This run uses the IHP SG13G2 PDK with a modified .lib file. The gates' delay, capacitance and power values were changed, so the results differ from those of the original IHP SG13G2. The other PDK files (.lef, .gds, wire RC) are unchanged.

### config.mk
export PLATFORM = ihp-sg13g2
export DESIGN_NAME = axis_pkt_source
export DESIGN_NICKNAME = d
export VERILOG_FILES = /design/src/rtl/axis_pkt_source.sv
export SDC_FILE = /design/constraint.sdc
export NUM_CORES = 1
export LEC_CHECK = 0
export CAP_MARGIN = 20
export CORE_ASPECT_RATIO = 0.5
export CORE_MARGIN = 18
export CORE_UTILIZATION = 25
export CTS_BUF_LIST = sg13g2_buf_4 sg13g2_buf_8 sg13g2_buf_16
export DETAILED_ROUTE_END_ITERATION = 8
export DONT_BUFFER_PORTS = 1
export LIB_FILES = /design/modified/sg13g2_stdcell_typ_1p20V_25C.lib
export PLACE_DENSITY_LB_ADDON = 0.08
export SYNTH_ARGS = -nofsm -noshare
export SYNTH_HDL_FRONTEND = slang
export SYNTH_SLANG_ARGS = --single-unit
### constraint.sdc
create_clock -name clk -period 3.1 [get_ports clk]
set_clock_uncertainty 0.15 [all_clocks]
set_input_delay 0.31 -clock clk [delete_from_list [all_inputs] [get_ports clk]]
set_output_delay 0.31 -clock clk [all_outputs]
set_load 0.05 [all_outputs]
### src/rtl/axis_pkt_source.sv
// axis_pkt_source: AXI-Stream burst generator of fixed-length packets with incrementing data and gaps
module axis_pkt_source #(
  parameter int P_DATA_WIDTH = 16,
  parameter int P_LEN_WIDTH  = 8,
  parameter int P_CNT_WIDTH  = 8,
  parameter int P_GAP_WIDTH  = 4
) (
  input  logic                    clk,
  input  logic                    rst,
  input  logic                    start,
  input  logic [P_LEN_WIDTH-1:0]  cfg_len,
  input  logic [P_CNT_WIDTH-1:0]  cfg_num_pkts,
  input  logic [P_GAP_WIDTH-1:0]  cfg_gap,
  input  logic [P_DATA_WIDTH-1:0] cfg_seed,
  output logic                    busy,
  output logic                    done,
  output logic [P_CNT_WIDTH-1:0]  pkt_sent,
  output logic                    M_AXIS_T_VALID,
  input  logic                    M_AXIS_T_READY,
  output logic [P_DATA_WIDTH-1:0] M_AXIS_T_DATA,
  output logic                    M_AXIS_T_LAST
);
  typedef enum logic [1:0] {S_IDLE, S_SEND, S_GAP} state_t;
  state_t                  r_state, w_state;
  logic [P_DATA_WIDTH-1:0] r_data, w_data;
  logic [P_LEN_WIDTH-1:0]  r_beat, w_beat, r_len, w_len;
  logic [P_CNT_WIDTH-1:0]  r_pkt, w_pkt, r_num, w_num;
  logic [P_GAP_WIDTH-1:0]  r_gap, w_gap, r_gcnt, w_gcnt;
  logic                    r_valid, w_valid, r_last, w_last, r_done, w_done, r_busy;
  logic                    w_hs, w_final;
  assign w_hs    = r_valid & M_AXIS_T_READY;
  assign w_final = r_pkt == r_num - P_CNT_WIDTH'(1);
  always_comb begin
    w_state = r_state;
    w_data  = r_data;
    w_beat  = r_beat;
    w_len   = r_len;
    w_pkt   = r_pkt;
    w_num   = r_num;
    w_gap   = r_gap;
    w_gcnt  = r_gcnt;
    w_valid = r_valid;
    w_last  = r_last;
    w_done  = 1'b0;
    case (r_state)
      S_IDLE: if (start && cfg_len != '0 && cfg_num_pkts != '0) begin
        w_state = S_SEND;
        w_len   = cfg_len;
        w_num   = cfg_num_pkts;
        w_gap   = cfg_gap;
        w_data  = cfg_seed;
        w_beat  = '0;
        w_pkt   = '0;
        w_valid = 1'b1;
        w_last  = cfg_len == P_LEN_WIDTH'(1);
      end
      S_SEND: if (w_hs) begin
        w_data = r_data + P_DATA_WIDTH'(1);
        if (r_last) begin
          w_pkt  = r_pkt + P_CNT_WIDTH'(1);
          w_beat = '0;
          if (w_final) begin
            w_state = S_IDLE;
            w_valid = 1'b0;
            w_last  = 1'b0;
            w_done  = 1'b1;
          end else if (r_gap == '0) begin
            w_last = r_len == P_LEN_WIDTH'(1);
          end else begin
            w_state = S_GAP;
            w_gcnt  = r_gap;
            w_valid = 1'b0;
            w_last  = 1'b0;
          end
        end else begin
          w_beat = r_beat + P_LEN_WIDTH'(1);
          w_last = r_beat + P_LEN_WIDTH'(1) == r_len - P_LEN_WIDTH'(1);
        end
      end
      S_GAP: if (r_gcnt == P_GAP_WIDTH'(1)) begin
        w_state = S_SEND;
        w_valid = 1'b1;
        w_last  = r_len == P_LEN_WIDTH'(1);
      end else begin
        w_gcnt = r_gcnt - P_GAP_WIDTH'(1);
      end
      default: w_state = S_IDLE;
    endcase
  end
  always_ff @(posedge clk) begin
    if (rst) begin
      r_state <= S_IDLE;
      r_data  <= '0;
      r_beat  <= '0;
      r_len   <= '0;
      r_pkt   <= '0;
      r_num   <= '0;
      r_gap   <= '0;
      r_gcnt  <= '0;
      r_valid <= 1'b0;
      r_last  <= 1'b0;
      r_done  <= 1'b0;
      r_busy  <= 1'b0;
    end else begin
      r_state <= w_state;
      r_data  <= w_data;
      r_beat  <= w_beat;
      r_len   <= w_len;
      r_pkt   <= w_pkt;
      r_num   <= w_num;
      r_gap   <= w_gap;
      r_gcnt  <= w_gcnt;
      r_valid <= w_valid;
      r_last  <= w_last;
      r_done  <= w_done;
      r_busy  <= w_state != S_IDLE;
    end
  end
  assign busy           = r_busy;
  assign done           = r_done;
  assign pkt_sent       = r_pkt;
  assign M_AXIS_T_VALID = r_valid;
  assign M_AXIS_T_DATA  = r_data;
  assign M_AXIS_T_LAST  = r_last;
endmodule

### ihp-sg13g2_excerpts/config.mk
# From ihp-sg13g2/config.mk (excerpt)
# The design's config.mk overrides what is set with ?=.
export DONT_USE_CELLS += \
sg13g2_lgcp_1 \
sg13g2_sighold \
sg13g2_slgcp_1 \
sg13g2_dfrbp_2
export CORE_MARGIN ?= 17.5
export PLACE_DENSITY ?= 0.65
export MIN_ROUTING_LAYER    ?= Metal2
export MAX_ROUTING_LAYER    ?= Metal5
### ihp-sg13g2_excerpts/tech.lef
# From ihp-sg13g2/lef/sg13g2_tech.lef (excerpt)
LAYER Metal1
  TYPE ROUTING ;
  DIRECTION HORIZONTAL ;
  PITCH 0.42 ;
  WIDTH 0.16 ;
END Metal1
LAYER Metal2
  TYPE ROUTING ;
  DIRECTION VERTICAL ;
  PITCH 0.48 ;
  WIDTH 0.20 ;
END Metal2
LAYER Metal3
  TYPE ROUTING ;
  DIRECTION HORIZONTAL ;
  PITCH 0.42 ;
  WIDTH 0.20 ;
END Metal3
LAYER Metal4
  TYPE ROUTING ;
  DIRECTION VERTICAL ;
  PITCH 0.48 ;
  WIDTH 0.20 ;
END Metal4
LAYER Metal5
  TYPE ROUTING ;
  DIRECTION HORIZONTAL ;
  PITCH 0.42 ;
  WIDTH 0.20 ;
END Metal5
# From ihp-sg13g2/lef/sg13g2_stdcell.lef (excerpt)
SITE CoreSite
  CLASS CORE ;
  SIZE 0.48 BY 3.78 ;
END CoreSite
### ihp-sg13g2_excerpts/setRC.tcl
# From ihp-sg13g2/setRC.tcl (excerpt)
# kohm/um and pF/um, for estimates until the routed wires are extracted.
set_layer_rc -layer Metal2 -resistance 2.53519E-03 -capacitance 1.69121E-04
set_layer_rc -layer Metal3 -resistance 1.54329E-03 -capacitance 1.82832E-04
set_layer_rc -layer Metal4 -resistance 6.31424E-04 -capacitance 1.66454E-04
set_layer_rc -layer Metal5 -resistance 6.84051E-04 -capacitance 8.57431E-05
set_wire_rc -signal -resistance 2.07259E-03 -capacitance 1.73072E-04
set_wire_rc -clock -resistance 2.48603E-03 -capacitance 1.44812E-04
### ihp-sg13g2_excerpts/modified/cells.lib
/* Modified .lib (not the original IHP SG13G2 values) */
/* Excerpt of the modified library that the flow read. Cells: for some kinds of gate, the type with
   the most total area after synthesis of run 1. Some cells of the worst setup path after layout of
   run 1 are included. Delay tables are given for some arcs of that path, cut to the rows and
   columns near its slews and loads. Where several tables fit an arc's edges, the slowest sets its
   delay; tables that set no delay on this path are left out. The other tables are samples, cut to
   their first index points. Everything else is left out. */
/* /design/modified/sg13g2_stdcell_typ_1p20V_25C.lib (modified) */
library (sg13g2_stdcell_typ_1p20V_25C) {
  delay_model : table_lookup;
  capacitive_load_unit (1,pf);
  leakage_power_unit : "1pW";
  time_unit : "1ns";
  voltage_unit : "1V";
  input_threshold_pct_fall : 50;
  input_threshold_pct_rise : 50;
  nom_voltage : 1.2;
  output_threshold_pct_fall : 50;
  output_threshold_pct_rise : 50;
  slew_lower_threshold_pct_fall : 20;
  slew_lower_threshold_pct_rise : 20;
  slew_upper_threshold_pct_fall : 80;
  slew_upper_threshold_pct_rise : 80;
  power_lut_template (POWER_7x7ds1) {
    variable_1 : input_transition_time;
    variable_2 : total_output_net_capacitance;
  }
  lu_table_template (TIMING_DELAY_7x7ds1) {
    variable_1 : input_net_transition;
    variable_2 : total_output_net_capacitance;
  }
  power_lut_template (passive_POWER_7x1ds1) {
    variable_1 : input_transition_time;
  }
  cell (sg13g2_a21oi_1) {
    area : 9.072;
    cell_leakage_power : 115.622;
    pin (Y) {
      direction : "output";
      function : "!((A1*A2)+B1)";
      internal_power () {
        related_pin : "B1";
        rise_power (POWER_7x7ds1) {
          index_1 ("0.0186, 0.0966");
          index_2 ("0.001, 0.0234");
          values ( \
            "0.00191816, 0.00230087", \
            "0.00186732, 0.00208801" \
          );
        }
      }
    }
    pin (A1) {
      direction : "input";
      capacitance : 0.00367698;
    }
    pin (A2) {
      direction : "input";
      capacitance : 0.00372038;
    }
    pin (B1) {
      direction : "input";
      capacitance : 0.00351151;
    }
  }
  cell (sg13g2_a221oi_1) {
    area : 14.5152;
    pin (Y) {
      direction : "output";
      function : "!((A1*A2)+(B1*B2)+C1)";
      timing () {
        related_pin : "A2";
        timing_sense : negative_unate;
        timing_type : combinational;
        when : "(A1 * B1 * !B2 * !C1)";
        cell_rise (TIMING_DELAY_7x7ds1) {
          index_1 ("0.0186, 0.0966, 0.174");
          index_2 ("0.001, 0.0234, 0.039");
          values ( \
            "0.116249, 0.311913, 0.446399", \
            "0.14591, 0.342807, 0.477495", \
            "0.166061, 0.365758, 0.50066" \
          );
        }
      }
    }
    pin (A1) {
      direction : "input";
      capacitance : 0.00361919;
    }
    pin (A2) {
      direction : "input";
      capacitance : 0.00366301;
    }
    pin (B1) {
      direction : "input";
      capacitance : 0.00356793;
    }
    pin (B2) {
      direction : "input";
      capacitance : 0.00368512;
    }
    pin (C1) {
      direction : "input";
      capacitance : 0.0034842;
    }
  }
  cell (sg13g2_and2_1) {
    area : 9.072;
    cell_leakage_power : 183.021;
    pin (X) {
      direction : "output";
      function : "(A*B)";
      timing () {
        related_pin : "A";
        timing_sense : positive_unate;
        timing_type : combinational;
        cell_rise (TIMING_DELAY_7x7ds1) {
          index_1 ("0.174, 0.3294, 0.6408, 1.263");
          index_2 ("0.001, 0.0234");
          values ( \
            "0.139945, 0.222528", \
            "0.174875, 0.260871", \
            "0.221452, 0.315944", \
            "0.284053, 0.394187" \
          );
        }
      }
    }
    pin (A) {
      direction : "input";
      capacitance : 0.00284767;
    }
    pin (B) {
      direction : "input";
      capacitance : 0.00284045;
    }
  }
  cell (sg13g2_buf_1) {
    area : 7.2576;
    cell_leakage_power : 165.475;
    pin (X) {
      direction : "output";
      function : "A";
      timing () {
        related_pin : "A";
        timing_sense : positive_unate;
        timing_type : combinational;
        cell_rise (TIMING_DELAY_7x7ds1) {
          index_1 ("0.174, 0.3294, 0.6408");
          index_2 ("0.0234, 0.039");
          values ( \
            "0.16224, 0.203626", \
            "0.192569, 0.233877", \
            "0.236558, 0.277511" \
          );
        }
      }
    }
    pin (A) {
      direction : "input";
      capacitance : 0.00276134;
    }
  }
  cell (sg13g2_dfrbpq_1) {
    area : 48.9888;
    cell_leakage_power : 556.462;
    pin (Q) {
      direction : "output";
      function : "IQ";
      timing () {
        related_pin : "CLK";
        timing_sense : non_unate;
        timing_type : rising_edge;
        cell_rise (TIMING_DELAY_7x7ds1) {
          index_1 ("0.0186, 0.0966");
          index_2 ("0.0648, 0.108");
          values ( \
            "0.424295, 0.574918", \
            "0.472054, 0.622776" \
          );
        }
      }
    }
    pin (CLK) {
      direction : "input";
      capacitance : 0.0026312;
      internal_power () {
        rise_power (passive_POWER_7x1ds1) {
          index_1 ("0.0186, 0.0966");
          values ( \
            "0.00718042, 0.00692933" \
          );
        }
      }
    }
    pin (D) {
      direction : "input";
      capacitance : 0.00134864;
    }
    pin (RESET_B) {
      direction : "input";
      capacitance : 0.00483233;
    }
    ff (IQ,IQN) {
      clear : "RESET_B'";
      clocked_on : "CLK";
      next_state : "D";
    }
  }
  cell (sg13g2_inv_1) {
    area : 5.4432;
    cell_leakage_power : 97.0249;
    pin (Y) {
      direction : "output";
      function : "!(A)";
      timing () {
        related_pin : "A";
        timing_sense : negative_unate;
        timing_type : combinational;
        cell_rise (TIMING_DELAY_7x7ds1) {
          index_1 ("0.0186, 0.0966, 0.174");
          index_2 ("0.001, 0.0234");
          values ( \
            "0.0269398, 0.111215", \
            "0.0521818, 0.166866", \
            "0.0647917, 0.210949" \
          );
        }
      }
    }
    pin (A) {
      direction : "input";
      capacitance : 0.00324022;
    }
  }
  cell (sg13g2_mux2_1) {
    area : 18.144;
    cell_leakage_power : 330.094;
    pin (X) {
      direction : "output";
      function : "(!S*A0)+(S*A1)";
      timing () {
        related_pin : "A0";
        timing_sense : positive_unate;
        timing_type : combinational;
        cell_rise (TIMING_DELAY_7x7ds1) {
          index_1 ("0.0186, 0.0966, 0.174");
          index_2 ("0.001, 0.0234");
          values ( \
            "0.0723191, 0.136964", \
            "0.104828, 0.169777", \
            "0.12695, 0.192716" \
          );
        }
      }
    }
    pin (A0) {
      direction : "input";
      capacitance : 0.00383716;
    }
    pin (A1) {
      direction : "input";
      capacitance : 0.00398076;
    }
    pin (S) {
      direction : "input";
      capacitance : 0.00696943;
    }
  }
  cell (sg13g2_nand2_1) {
    area : 7.2576;
    cell_leakage_power : 100.745;
    pin (Y) {
      direction : "output";
      function : "!(A*B)";
      timing () {
        related_pin : "A";
        timing_sense : negative_unate;
        timing_type : combinational;
        cell_rise (TIMING_DELAY_7x7ds1) {
          index_1 ("0.0186, 0.0966, 0.174");
          index_2 ("0.001, 0.0234");
          values ( \
            "0.0206734, 0.0790429", \
            "0.0397721, 0.117857", \
            "0.0493032, 0.14861" \
          );
        }
      }
      internal_power () {
        related_pin : "B";
        rise_power (POWER_7x7ds1) {
          index_1 ("0.0186, 0.0966, 0.174");
          index_2 ("0.001, 0.0234");
          values ( \
            "0.00210997, 0.00226955", \
            "0.00194495, 0.00212231", \
            "0.00207079, 0.0020556" \
          );
        }
      }
    }
    pin (A) {
      direction : "input";
      capacitance : 0.00360741;
    }
    pin (B) {
      direction : "input";
      capacitance : 0.00372265;
    }
  }
  cell (sg13g2_nor2_1) {
    area : 7.2576;
    cell_leakage_power : 145.116;
    pin (Y) {
      direction : "output";
      function : "!(A+B)";
      timing () {
        related_pin : "B";
        timing_sense : negative_unate;
        timing_type : combinational;
        cell_rise (TIMING_DELAY_7x7ds1) {
          index_1 ("0.0186, 0.0966, 0.174");
          index_2 ("0.0234, 0.039, 0.0648, 0.108");
          values ( \
            "0.233359, 0.358588, 0.564594, 0.909669", \
            "0.282431, 0.4078, 0.6146, 0.960255", \
            "0.328664, 0.455821, 0.662523, 1.00809" \
          );
        }
        cell_fall (TIMING_DELAY_7x7ds1) {
          index_1 ("0.0186, 0.0966, 0.174, 0.3294");
          index_2 ("0.001, 0.0234");
          values ( \
            "0.0304948, 0.102499", \
            "0.0600431, 0.166496", \
            "0.0758156, 0.214278", \
            "0.0957282, 0.285727" \
          );
        }
      }
    }
    pin (A) {
      direction : "input";
      capacitance : 0.00370963;
    }
    pin (B) {
      direction : "input";
      capacitance : 0.00356125;
    }
  }
  cell (sg13g2_o21ai_1) {
    area : 9.072;
    cell_leakage_power : 124.107;
    pin (Y) {
      direction : "output";
      function : "!((A1+A2)*B1)";
      timing () {
        related_pin : "B1";
        timing_sense : negative_unate;
        timing_type : combinational;
        when : "(!A1 * A2)";
        cell_fall (TIMING_DELAY_7x7ds1) {
          index_1 ("0.0186, 0.0966, 0.174, 0.3294");
          index_2 ("0.001, 0.0234");
          values ( \
            "0.0399976, 0.164302", \
            "0.0672275, 0.216026", \
            "0.081687, 0.260242", \
            "0.100187, 0.328425" \
          );
        }
      }
    }
    pin (A1) {
      direction : "input";
      capacitance : 0.00316926;
    }
    pin (A2) {
      direction : "input";
      capacitance : 0.00314016;
    }
    pin (B1) {
      direction : "input";
      capacitance : 0.00301705;
    }
  }
  cell (sg13g2_or2_1) {
    area : 9.072;
    cell_leakage_power : 127.533;
    pin (X) {
      direction : "output";
      function : "(A+B)";
      timing () {
        related_pin : "A";
        timing_sense : positive_unate;
        timing_type : combinational;
        cell_rise (TIMING_DELAY_7x7ds1) {
          index_1 ("0.0186, 0.0966");
          index_2 ("0.001, 0.0234, 0.039");
          values ( \
            "0.047348, 0.102766, 0.13925", \
            "0.0785655, 0.134424, 0.170952" \
          );
        }
      }
    }
    pin (A) {
      direction : "input";
      capacitance : 0.00239469;
    }
    pin (B) {
      direction : "input";
      capacitance : 0.00222821;
    }
  }
  cell (sg13g2_tiehi) {
    area : 7.2576;
    cell_leakage_power : 100.454;
    pin (L_HI) {
      direction : "output";
      function : "1";
    }
  }
  cell (sg13g2_xnor2_1) {
    area : 14.5152;
    cell_leakage_power : 255.145;
    pin (Y) {
      direction : "output";
      function : "!(A^B)";
      timing () {
        related_pin : "A";
        timing_sense : non_unate;
        timing_type : combinational;
        cell_rise (TIMING_DELAY_7x7ds1) {
          index_1 ("0.0186, 0.0966, 0.174");
          index_2 ("0.001, 0.0234, 0.039");
          values ( \
            "0.0783304, 0.268438, 0.39794", \
            "0.11799, 0.31476, 0.444786", \
            "0.142628, 0.354768, 0.485918" \
          );
        }
      }
    }
    pin (A) {
      direction : "input";
      capacitance : 0.0053407;
    }
    pin (B) {
      direction : "input";
      capacitance : 0.00483389;
    }
  }
}
The following results are with the modified .lib, not the original.
### Use of the excerpt's cells after synthesis of run 1

Cells by type:

| cell | number | area of all instances (µm²) |
|---|---|---|
| dfrbpq_1 | 62 | 3037.3 |
| a21oi_1 | 67 | 607.8 |
| nand2_1 | 56 | 406.4 |
| o21ai_1 | 40 | 362.9 |
| nor2_1 | 41 | 297.6 |
| xnor2_1 | 14 | 203.2 |
| buf_1 | 27 | 196.0 |
| inv_1 | 26 | 141.5 |
| a221oi_1 | 9 | 130.6 |
| and2_1 | 14 | 127.0 |
| mux2_1 | 7 | 127.0 |
| or2_1 | 8 | 72.6 |
| tiehi | 1 | 7.3 |
| types not in the excerpt (23) | 128 | 1420.3 |
| all cells | 500 | 7137.5 |

### Worst setup path after layout of run 1, arc by arc

With extracted wires. A load is pins plus wire; the timer also models wire resistance, so a delay can differ from the table's value at that load.

| launch | value |
|---|---|
| kind | register -> register |
| launch clock arrival | 0.3023 ns |

Arc by arc:

| cell | pins | edges | input wire delay (ns) | slew at the input (ns) | fanout | load (pF) | cell delay (ns) | arrival at the output (ns) |
|---|---|---|---|---|---|---|---|---|
| dfrbpq_1 | CLK to Q | rise to rise | 0.0000 | 0.0261 | 5 | 0.0750 | 0.4634 | 0.7658 |
| and2_1 | A to X | rise to rise | 0.0008 | 0.3861 | 4 | 0.0227 | 0.2681 | 1.0347 |
| and2_1 | B to X | rise to rise | 0.0002 | 0.1239 | 5 | 0.0257 | 0.2172 | 1.2521 |
| nor2_1 | B to Y | rise to fall | 0.0003 | 0.1328 | 1 | 0.0046 | 0.0871 | 1.3394 |
| nor2_1 | B to Y | fall to rise | 0.0000 | 0.0725 | 6 | 0.0421 | 0.4166 | 1.7561 |
| buf_1 | A to X | rise to rise | 0.0008 | 0.4946 | 7 | 0.0351 | 0.2466 | 2.0035 |
| o21ai_1 | B1 to Y | rise to fall | 0.0004 | 0.1432 | 1 | 0.0044 | 0.1014 | 2.1053 |
| a221oi_1 | A2 to Y | fall to rise | 0.0000 | 0.1272 | 1 | 0.0028 | 0.1700 | 2.2753 |

| at the end point | value |
|---|---|
| arrival | 2.2754 ns |
| required time | 3.0714 ns |
| setup slack | 0.7960 ns |

The following results are with the modified .lib, not the original.
==> insert_results.sql, run 1 <==
INSERT INTO impl_metrics (metric_group, metric, value, unit) VALUES
('grt', 'antenna_violations_before_repair', '0', ''),
('worst_setup_path', 'worst_setup_path_start_kind', 'register', ''),
('cts', 'cts_hold_repair.buffers', '22', ''),
('synth', 'synthDominantAreaCellType', 'sg13g2_dfrbpq_1', ''),
('drt', 'pre_antenna_drt_iters', '4', ''),
('synth', 'post_synth_inst_count', '500', ''),
('timing', 'worst_setup_slack_final', '0.796', 'ns'),
('timing', 'pins_over_their_fanout_limit', '1', ''),
('cts', 'clkLatencyLatePin', '0.31', 'ns'),
('cts', 'cts_max_level', '4', ''),
('timing', 'hold-worst-slack', '0.0268', 'ns'),
('worst_setup_path', 'reg2reg_setup_slack', '0.80', 'ns'),
('floorplan', 'floorplan.tapcells', '0', ''),
('final_layout', 'fillerInstances', '1907', ''),
('synth', 'synth_top_flop_cell', 'sg13g2_dfrbpq_1', ''),
('synth', 'syn_area_per_cell', '14.3', 'sq um'),
('worst_setup_path', 'critPathRequiredTime', '3.07', 'ns'),
('drt', 'drt_first_iter_violations', '168', ''),
('timing', 'report.final.hold_viol_count', '0', ''),
('cts', 'clkSinkCount', '62', ''),
('timing', 'fin_tns_setup', '0', 'ns'),
('final_layout', 'flow.area_growth_from_synthesis', '21.3', '%'),
('floorplan', 'initial_utilization', '0.255', ''),
('timing', 'final_min_period_over_clock_period', '0.743', ''),
('timing', 'maxSlewHeadroom', '0.767', ''),
('cts', 'cts_resized', '0', ''),
('drt', 'antenna_left', '0', ''),
('placement', 'gp_congestion', '0.473', ''),
('placement', 'dp_hpwl', '12900', 'um'),
('worst_setup_path', 'crit_path_end', 'M_AXIS_T_DATA[14]', ''),
('worst_setup_path', 'worstReg2RegStart', 'M_AXIS_T_VALID', ''),
('synth', 'synth_top_cells_by_area', 'sg13g2_dfrbpq_1 43%, sg13g2_a21oi_1 8.5%, sg13g2_nand2_1 5.7%', ''),
('final_layout', 'drive_gt1_frac', '0.0416', ''),
('timing', 'worst_margin_pin_slew', '0.584', 'ns'),
('drt', 'route.vias.total', '3647', ''),
('floorplan', 'io_pins', '68', ''),
('synth', 'yosysMostFrequentCell', 'sg13g2_a21oi_1', ''),
('final_layout', 'n_antenna_cell', '0', ''),
('final_layout', 'final_nets', '641', ''),
('synth', 'synthTopCellsByCount', '67 x sg13g2_a21oi_1, 62 x sg13g2_dfrbpq_1, 56 x sg13g2_nand2_1', ''),
('grt', 'grt_pass1_vias', '3781', ''),
('synth', 'ys_types', '36', ''),
('synth', 'synth-seq-cells', '62', ''),
('floorplan', 'design.core.area', '28000', 'sq um'),
('grt', 'grt_usage', '0.0555', ''),
('flow_run', 'cap_viol_max_count', '0', ''),
('worst_setup_path', 'path_cells', 'and2_1 > and2_1 > nor2_1 > nor2_1 > buf_1 > o21ai_1 > a221oi_1', ''),
('cts', 'cts_made_buffers', '17', ''),
('power', 'power.density_cell_area', '293', 'nW/um^2'),
('cts', 'cts_root_buf', 'sg13g2_buf_8', ''),
('worst_setup_path', 'cpMaxStageDelayCell', 'sg13g2_dfrbpq_1', ''),
('outcome', 'violations', 'fanout limit', ''),
('cts', 'clockBufferDepth', '2', ''),
('worst_setup_path', 'cp_data_arrival_time', '2.28', 'ns'),
('floorplan', 'dieWidth', '275', 'um'),
('worst_setup_path', 'crit_path_max_incr_delay', '0.46', 'ns'),
('synth', 'syn_area', '7140', 'sq um'),
('grt', 'globalRoute.totalOverflow', '0', ''),
('placement', 'placement.setup.worst_slack', '0.665', 'ns'),
('synth', 'yosys_warnings', '1', ''),
('floorplan', 'fp-row-count', '31', ''),
('worst_setup_path', 'cp_max_fo', '7', ''),
('timing', 'timing_max_transition_violations_final', '0', ''),
('outcome', 'outcome', 'finished, violations left', ''),
('floorplan', 'area_enclosed_by_the_die_boundary', '42800', 'sq um'),
('placement', 'port-buffer-count', '0', ''),
('timing', 'max_freq', '0.434', 'GHz'),
('min_path', 'min_path_cells', '2', ''),
('drt', 'vias_per_cell', '6.07', ''),
('power', 'cellLeakagePower', '2090', 'nW'),
('drt', 'route.detailed.drc', '0', '');
cell type report:
class / instances / area, sq um / share of cell area
clock buffer: 17 / 749 / 0.0866
clock inverter: 2 / 10.9 / 0.00126
inverter: 26 / 142 / 0.0163
multi-input combinational: 375 / 3650 / 0.422
sequential: 62 / 3040 / 0.351
tie: 62 / 450 / 0.0520
timing repair buffer: 57 / 613 / 0.0708
metrics by stage:
step | instance area [sq um] | std cells
detailed placement | 7490 | 553
global placement | 7490 | 553
CTS | 8610 | 594
floorplan | 7580 | 561
finish | 8660 | 601
global route | 8660 | 601
how the worst min path moves through the flow:
stage,endpoint,startpoint,slack [ns]
3_5_place_dp,r_num[7],r_num[7],0.21
3_3_place_gp,r_num[7],r_num[7],0.21
4_1_cts,M_AXIS_T_DATA[0],cfg_seed[0],0.005
2_1_floorplan,r_num[7],r_num[7],0.19
5_1_grt,M_AXIS_T_DATA[0],cfg_seed[0],0.01
6_report,M_AXIS_T_DATA[0],cfg_seed[0],0.03
flip-flops by register name, summed over array words and instances, names as in the netlist:
register and count:
done 1, M_AXIS_T_LAST 1, r_len 8, r_gcnt 4
M_AXIS_T_DATA 16, pkt_sent 8, r_beat 8, r_gap 4
r_num 8, busy 1, M_AXIS_T_VALID 1, r_state 2
report_power, final:
| group | internal, mW | switching, mW |
|---|---|---|
| Sequential | 0.791 | 0.152 |
| Combinational | 0.161 | 0.346 |
| Clock | 0.745 | 0.337 |
| Total | 1.70 | 0.836 |
per-layer routing:
layer,GRT usage,routed length [um],vias to the layer above
Metal2,0.134,9220,1666
Metal4,0,136,12
Metal5,0,20,-
Metal3,0.0932,8130,34
Metal1,-,-,1935
worst max-delay path, delay by kind of cell (launching register included):
| family | cells | cell delay, ns |
|---|---|---|
| buf+inv | 1 | 0.25 |
| simple gates | 4 | 1.00 |
| compound gates | 2 | 0.27 |
| flops | 1 | 0.46 |
cells in the final DEF, fill, tap and decap left out, types with 7 or more instances in the layout:
master and n:
sg13g2_a21oi_1 67, sg13g2_dfrbpq_1 62, sg13g2_tiehi 62, sg13g2_nand2_1 56
sg13g2_nor2_1 41, sg13g2_o21ai_1 40, sg13g2_buf_1 35, sg13g2_inv_1 28
sg13g2_nor3_1 22, sg13g2_dlygate4sd3_1 22, sg13g2_nand3_1 16, sg13g2_buf_16 16
sg13g2_and2_1 14, sg13g2_xnor2_1 14, sg13g2_nor4_1 12, sg13g2_nand2b_1 12
sg13g2_nand4_1 12, sg13g2_a22oi_1 10, sg13g2_a221oi_1 9, sg13g2_xor2_1 9
sg13g2_or2_1 8, sg13g2_mux2_1 7
cells by family after synthesis:
| kind of cell | Yosys count | synth area share |
|---|---|---|
| other | 1 | 0.00102 |
| AO/OA/AOI/OAI | 129 | 0.175 |
| buffers and inverters | 62 | 0.0615 |
| XOR/XNOR | 23 | 0.0468 |
| flip-flops | 62 | 0.426 |
| AND/OR/NAND/NOR | 216 | 0.273 |
| multiplexers | 7 | 0.0178 |
Power figures use the tool's default switching activity.
==> inputs of run 2 (changes only) <==
clock period = 1.9 ns   (was 3.1 ns; I/O delays follow)
The following results are with the modified .lib, not the original.
==> run 2 against run 1 <==
Net effect:
- the flow still finishes with violations (fanout limit)
- register-to-register slack worse by 0.65 ns
- hold slack worse by 0.012 ns
- clock power is 64% higher
- critical path depth is 1 higher
- fmax is 31% higher
- routed wire length is 5.2% higher
- total power is 67% higher
- largest power group unchanged
- highest routed layer is now Metal4
==> insert_results.sql, run 2 (synthesis results as in run 1) <==
INSERT INTO impl_metrics (metric_group, metric, value, unit) VALUES
('grt', 'grt_usage', '0.0576', ''),
('worst_setup_path', 'cpMostUsedCell', 'sg13g2_o21ai_1', ''),
('drt', 'antenna_left', '0', ''),
('placement', 'dp_hpwl', '13700', 'um'),
('final_layout', 'layoutNonFillerInstCount', '668', ''),
('timing', 'fin_tns_setup', '0', 'ns'),
('cts', 'clkSinkCount', '62', ''),
('placement', 'dpl.cell_count', '606', ''),
('cts', 'cts_max_level', '4', ''),
('timing', 'period_minus_slack', '1.75', 'ns'),
('cts', 'cts_made_buffers', '17', ''),
('drt', 'route.detailed.drc', '0', ''),
('power', 'power.ir.vdd_worst', '0.0119', 'V'),
('worst_setup_path', 'worst_setup_path_start_kind', 'register', ''),
('worst_setup_path', 'critPathCaptureType', 'register', ''),
('outcome', 'violations', 'fanout limit', ''),
('floorplan', 'design.core.area', '28000', 'sq um'),
('worst_setup_path', 'path_cells', 'xor2_1 > buf_1 > nor2_1 > a221oi_1 > nor4_2 > buf_2 > o21ai_1 > o21ai_1', ''),
('timing', 'hold-worst-slack', '0.0150', 'ns'),
('grt', 'globalRoute.totalOverflow', '0', ''),
('grt', 'grt_pass1_vias', '3948', ''),
('floorplan', 'fp-row-count', '31', ''),
('placement', 'gp_congestion', '0.471', ''),
('outcome', 'outcome', 'finished, violations left', ''),
('grt', 'grt_max_degree', '51', ''),
('cts', 'clkLatencyLatePin', '0.31', 'ns'),
('floorplan', 'area_enclosed_by_the_die_boundary', '42800', 'sq um'),
('min_path', 'hold_start', 'rst', ''),
('floorplan', 'io_pins', '68', ''),
('timing', 'report.final.hold_viol_count', '0', ''),
('final_layout', 'flow.area_growth_from_synthesis', '30.5', '%'),
('drt', 'drt-total-wl', '18400', 'um'),
('worst_setup_path', 'critPathTopFamily', 'compound AO/OA/AOI/OAI gates', ''),
('worst_setup_path', 'reg2reg_setup_slack', '0.15', 'ns'),
('worst_setup_path', 'cpMaxStageDelayCell', 'sg13g2_dfrbpq_1', ''),
('worst_setup_path', 'worst_r2r_path_depth', '8', ''),
('final_layout', 'max_reg_flops', '16', ''),
('timing', 'maxSlewHeadroom', '0.850', ''),
('min_path', 'timing.hold.worst.class', 'input pin to register', ''),
('drt', 'route.vias.total', '3802', ''),
('floorplan', 'floorplan.tapcells', '0', ''),
('final_layout', 'finish.instance_area', '9310', 'sq um'),
('timing', 'timing_max_transition_violations_final', '0', ''),
('timing', 'worst_margin_pin_slew', '0.377', 'ns'),
('drt', 'pre_antenna_drt_iters', '4', ''),
('final_layout', 'final_nets', '708', ''),
('worst_setup_path', 'cp_max_fo', '4', ''),
('min_path', 'hold-path-endpoint', 'pkt_sent[6]', ''),
('cts', 'clockBufferDepth', '2', ''),
('timing', 'max_freq', '0.570', 'GHz'),
('flow_run', 'cap_viol_max_count', '0', ''),
('worst_setup_path', 'critPathRequiredTime', '1.88', 'ns'),
('final_layout', 'final_cell_mix', '77 x sg13g2_buf_1, 67 x sg13g2_a21oi_1, 62 x sg13g2_tiehi, 60 x sg13g2_dfrbpq_1, 56 x sg13g2_nand2_1', ''),
('worst_setup_path', 'rr_endpoint', 'r_gcnt[3]', ''),
('power', 'cellLeakagePower', '2030', 'nW'),
('final_layout', 'n_antenna_cell', '0', ''),
('grt', 'grt_pass1_wl', '27600', 'um'),
('cts', 'cts_root_buf', 'sg13g2_buf_8', ''),
('final_layout', 'post_route_core_utilization', '0.333', ''),
('drt', 'vias_per_cell', '5.69', ''),
('timing', 'final_min_period_over_clock_period', '0.923', ''),
('worst_setup_path', 'setup.worst_path.class', 'register to register', ''),
('floorplan', 'initial_utilization', '0.255', ''),
('drt', 'drt_first_iter_violations', '130', ''),
('timing', 'finalSetupViolCount', '0', ''),
('drt', 'wire_per_inst', '27.6', 'um'),
('cts', 'cts.clk_slew.worst_paths', '0.03', 'ns'),
('final_layout', 'drive_gt1_frac', '0.0614', ''),
('power', 'power.density_cell_area', '456', 'nW/um^2'),
('floorplan', 'die_height', '155', 'um'),
('placement', 'port-buffer-count', '0', ''),
('min_path', 'min_path_cells', '3', ''),
('placement', 'dpl-instance-area', '7910', 'sq um'),
('worst_setup_path', 'cp_num_buf_inv', '2', ''),
('worst_setup_path', 'cp_data_arrival_time', '1.73', 'ns'),
('final_layout', 'layout.cells.most_common', 'sg13g2_buf_1', ''),
('worst_setup_path', 'worstReg2RegStart', 'pkt_sent[2]', ''),
('timing', 'pins_over_their_fanout_limit', '1', ''),
('grt', 'antenna_violations_before_repair', '0', ''),
('worst_setup_path', 'crit_path_max_incr_delay', '0.26', 'ns'),
('cts', 'cts_tree', 'done', ''),
('floorplan', 'dieWidth', '275', 'um');
run 2: cell count changes in the layout (fill, tap and decap cells not counted):
cell	before	now
sg13g2_inv_1	28	27
sg13g2_nor2b_2	0	1
sg13g2_nor2b_1	2	1
sg13g2_dfrbpq_2	0	2
sg13g2_dfrbpq_1	62	60
sg13g2_inv_2	0	1
sg13g2_buf_4	0	1
sg13g2_buf_8	1	2
sg13g2_buf_2	0	10
sg13g2_dlygate4sd3_1	22	35
sg13g2_buf_1	35	77
run 2: metrics by stage:
step           total power, mW  setup WS [ns]
2_1_floorplan             2.12         0.0639
5_1_grt                   4.52        -0.0197
6_report                  4.25          0.146
4_1_cts                   4.31        0.00307
3_3_place_gp              2.45         0.0631
3_5_place_dp              2.44        0.00407
run 2: cell type report:
class | instances | area, sq um
inverters | 26 | 143
clock buffers | 17 | 749
repair buffers | 124 | 1260
tie cells | 62 | 450
multi-input cells | 375 | 3660
fillers | 1905 | 18600
clock inverters | 2 | 10.9
flip-flops and latches | 62 | 3040
run 2: worst max-delay path by stage:
stage / from / end / slack [ns] / depth (start not counted)
floorplan: pkt_sent[2] / busy / 0.06 / 7
global placement: cfg_num_pkts[7] / r_beat[6] / 0.06 / 8
detailed placement: cfg_num_pkts[7] / M_AXIS_T_DATA[4] / 0.004 / 8
CTS: rst / done / 0.003 / 2
global route: pkt_sent[2] / r_gcnt[3] / -0.02 / 8
finish: pkt_sent[2] / r_gcnt[3] / 0.15 / 8
run 2: timing repair:
action / CTS / global route
hold buffers: 34 / 1
gates resized for setup: 0 / 4
hold endpoints to repair: 52 / 1
setup endpoints to repair: 0 / 13
setup buffers: 0 / 1
run 2: worst register-to-register path: cells and delay by family, from the launching register on:
kind                   cells  stage delay (ns)
AO/OA/AOI/OAI              3             0.48
flip-flops                 1             0.26
XOR/XNOR                   1             0.24
buffers and inverters      2             0.24
AND/OR/NAND/NOR            2             0.20
run 2: routing by layer:
layer,part of all wire,GRT usage,routed length (um)
Metal2,0.53,0.137,9680
Metal3,0.47,0.0981,8630
Metal4,0.0061,0,113
Metal5,0,0,0
run 2: power breakdown:
group	internal [mW]	switching [mW]
Combinational	0.347	0.713
Clock	1.22	0.549
Sequential	1.29	0.126
Total	2.86	1.39
==> inputs of run 3 (changes only) <==
CTS_BUF_LIST = sg13g2_buf_8   (was sg13g2_buf_4 sg13g2_buf_8 sg13g2_buf_16)
PLACE_DENSITY = 0.4   (was default)
PLACE_DENSITY_LB_ADDON = default   (was 0.08)
The following results are with the modified .lib, not the original.
==> run 3 against run 2 <==
Net effect:
- largest cell class unchanged
- total power is 17% lower
- largest power group is now sequential cells
- clock power shrank 40%
- critical path depth did not move
- highest routed layer unchanged
- sequential cell count unchanged
- clock-buffer cell count unchanged
- the run still ends with fanout limit unresolved
- global-route usage is 0.14 points lower
- register-to-register slack got worse by 0.03 ns
- routed wire length fell by 4.1%
- core utilization fell by 1.6 points
==> insert_results.sql, run 3 (synthesis results as in run 1) <==
INSERT INTO impl_metrics (metric_group, metric, value, unit) VALUES
('outcome', 'outcome', 'finished, violations left', ''),
('outcome', 'violations', 'fanout limit', ''),
('cts', 'cts_made_buffers', '17', ''),
('grt', 'metal2_resource_use_gr', '0.130', ''),
('min_path', 'timing.hold.worst.class', 'input pin to register', ''),
('final_layout', 'layout.cells.most_common', 'sg13g2_buf_1', ''),
('min_path', 'hold-path-endpoint', 'r_gcnt[3]', ''),
('drt', 'antenna_left', '0', ''),
('timing', 'hold-worst-slack', '0.00626', 'ns'),
('timing', 'period_minus_slack', '1.79', 'ns'),
('grt', 'grt_max_degree', '41', ''),
('flow_run', 'cap_viol_max_count', '0', ''),
('final_layout', 'drive_gt1_frac', '0.0621', ''),
('timing', 'rsz_0062_raised_after_global_routing', 'no', ''),
('final_layout', 'finish.instance_area', '8860', 'sq um'),
('worst_setup_path', 'reg2reg_setup_slack', '0.11', 'ns'),
('floorplan', 'die_height', '155', 'um'),
('drt', 'vias_per_cell', '5.75', ''),
('worst_setup_path', 'cp_data_arrival_time', '1.72', 'ns'),
('grt', 'grt_usage', '0.0562', ''),
('grt', 'global_route_hottest_layer', 'Metal2', ''),
('power', 'cellLeakagePower', '2060', 'nW'),
('worst_setup_path', 'cpMaxStageDelayCell', 'sg13g2_dlygate4sd3_1', ''),
('timing', 'worst_setup_slack_final', '0.113', 'ns'),
('drt', 'route.vias.total', '3794', ''),
('placement', 'dpl-instance-area', '7860', 'sq um'),
('drt', 'drt_first_iter_violations', '102', ''),
('power', 'clock_power_share', '0.300', ''),
('placement', 'port-buffer-count', '0', ''),
('cts', 'cts_root_buf', 'sg13g2_buf_8', ''),
('power', 'power.ir.vdd_worst', '0.00317', 'V'),
('worst_setup_path', 'worstReg2RegStart', 'r_state[0]', ''),
('cts', 'clkLatencyLatePin', '0.23', 'ns'),
('floorplan', 'design.core.area', '28000', 'sq um'),
('worst_setup_path', 'cp_num_buf_inv', '3', ''),
('worst_setup_path', 'worst_r2r_path_depth', '8', ''),
('drt', 'wire_per_inst', '26.8', 'um'),
('final_layout', 'layoutNonFillerInstCount', '660', ''),
('floorplan', 'dieWidth', '275', 'um'),
('floorplan', 'floorplan.tapcells', '0', ''),
('final_layout', 'n_antenna_cell', '0', ''),
('timing', 'final_min_period_over_clock_period', '0.941', ''),
('worst_setup_path', 'critPathTopFamily', 'buffers and inverters', ''),
('power', 'power_frac_comb', '0.301', ''),
('timing', 'worst_margin_pin_slew', '0.367', 'ns'),
('worst_setup_path', 'rr_endpoint', 'r_num[7]', ''),
('cts', 'cts_tree', 'done', ''),
('timing', 'finalSetupViolCount', '0', ''),
('cts', 'cts_max_level', '4', ''),
('power', 'totalPowerFinal', '3.54', 'mW'),
('cts', 'cts.clk_slew.worst_paths', '0.03', 'ns'),
('placement', 'placement.setup.worst_slack', '0.00887', 'ns'),
('grt', 'grt_pass1_wl', '27200', 'um'),
('placement', 'dpl.cell_count', '600', ''),
('worst_setup_path', 'path_cells', 'nand2b_1 > a221oi_1 > buf_4 > and2_2 > buf_1 > nand2_1 > a21oi_1 > dlygate4sd3_1', ''),
('cts', 'clkSinkCount', '62', ''),
('drt', 'pre_antenna_drt_iters', '4', ''),
('worst_setup_path', 'cp_max_fo', '6', ''),
('grt', 'antenna_violations_before_repair', '0', ''),
('min_path', 'min_path_cells', '3', ''),
('power', 'sequentialPowerShare', '0.399', ''),
('worst_setup_path', 'crit_path_max_incr_delay', '0.35', 'ns'),
('timing', 'max_freq', '0.559', 'GHz'),
('final_layout', 'post_route_core_utilization', '0.317', ''),
('cts', 'clockBufferDepth', '2', ''),
('floorplan', 'io_pins', '68', ''),
('final_layout', 'final_nets', '700', ''),
('worst_setup_path', 'worst_setup_path_start_kind', 'register', ''),
('power', 'internal-power', '2.27', 'mW'),
('final_layout', 'flow.area_growth_from_synthesis', '24.1', '%'),
('min_path', 'hold_start', 'rst', ''),
('power', 'swShare', '0.358', ''),
('floorplan', 'initial_utilization', '0.255', ''),
('drt', 'drt-total-wl', '17700', 'um'),
('power', 'total_switching_power', '1.27', 'mW'),
('power', 'power.density_cell_area', '400', 'nW/um^2'),
('grt', 'metal4_usage', '0', ''),
('timing', 'fin_tns_setup', '0', 'ns'),
('final_layout', 'max_reg_flops', '16', ''),
('floorplan', 'fp-row-count', '31', ''),
('timing', 'report.final.hold_viol_count', '0', ''),
('grt', 'grt_pass1_vias', '3958', ''),
('placement', 'gp_congestion', '0.473', ''),
('drt', 'route.detailed.drc', '0', ''),
('timing', 'timing_max_transition_violations_final', '0', ''),
('final_layout', 'final_cell_mix', '74 x sg13g2_buf_1, 67 x sg13g2_a21oi_1, 62 x sg13g2_tiehi, 61 x sg13g2_dfrbpq_1, 56 x sg13g2_nand2_1', ''),
('floorplan', 'area_enclosed_by_the_die_boundary', '42800', 'sq um'),
('timing', 'maxSlewHeadroom', '0.853', ''),
('placement', 'dp_hpwl', '13100', 'um'),
('worst_setup_path', 'critPathCaptureType', 'register', ''),
('timing', 'pins_over_their_fanout_limit', '1', ''),
('worst_setup_path', 'setup.worst_path.class', 'register to register', ''),
('grt', 'grtUsagemetal3', '0.0988', ''),
('worst_setup_path', 'critPathRequiredTime', '1.83', 'ns'),
('grt', 'globalRoute.totalOverflow', '0', '');
==> run 3: cell types whose count changed in the layout (fill, tap and decap cells not counted) <==
cell,previous run,this run
sg13g2_buf_8,2,17
sg13g2_and2_2,0,1
sg13g2_buf_16,16,0
sg13g2_dfrbpq_2,2,1
sg13g2_and2_1,14,13
sg13g2_buf_1,77,74
sg13g2_dlygate4sd3_1,35,30
sg13g2_buf_2,10,9
sg13g2_buf_4,1,3
sg13g2_dfrbpq_1,60,61
==> run 3: area by class of cell <==
| class | instances | area (sq um) |
|---|---|---|
| Inverter | 26 | 143 |
| Clock inverter | 2 | 10.9 |
| Fill cell | 1917 | 19100 |
| Timing Repair Buffer | 116 | 1150 |
| Sequential cell | 62 | 3040 |
| Tie cell | 62 | 450 |
| Multi-Input combinational cell | 375 | 3660 |
| Clock buffer | 17 | 401 |
==> run 3: worst max path at each step <==
stage	slack, ns	startpoint	cells after the start	to
CTS	0.0003	r_state[0]	7	r_beat[7]
detailed placement	0.009	cfg_len[6]	8	pkt_sent[1]
floorplan	0.06	pkt_sent[2]	7	busy
global route	0.005	r_state[0]	8	r_num[6]
finish	0.11	r_state[0]	8	r_num[7]
global placement	0.04	cfg_len[6]	9	M_AXIS_T_DATA[0]
==> run 3: tightest hold or removal path: stages <==
cell and delay (ns):
sg13g2_nor3_1 0.04, sg13g2_o21ai_1 0.05, sg13g2_o21ai_1 0.05
==> run 3: what timing repair did <==
| item | in CTS | in global routing |
|---|---|---|
| endpoints found under the hold margin | 49 | 1 |
| setup endpoints to repair | 0 | 22 |
| setup buffers | 0 | 4 |
| hold buffers | 29 | 1 |
| resized for setup | 0 | 5 |
==> run 3: power by group through the flow <==
stage	combinational, mW	sequential (mW)	clock (mW)
floorplan	0.607	1.51	0
global placement	0.992	1.42	0
detailed placement	0.990	1.42	0
CTS	1.05	1.41	1.10
global route	1.19	1.43	1.16
finish	1.07	1.41	1.06
==> run 3: routing by layer <==
layer | wire length, um | vias up
Metal1 | - | 2058
Metal5 | 0 | -
Metal2 | 9070 | 1705
Metal3 | 8400 | 31
Metal4 | 208 | 0
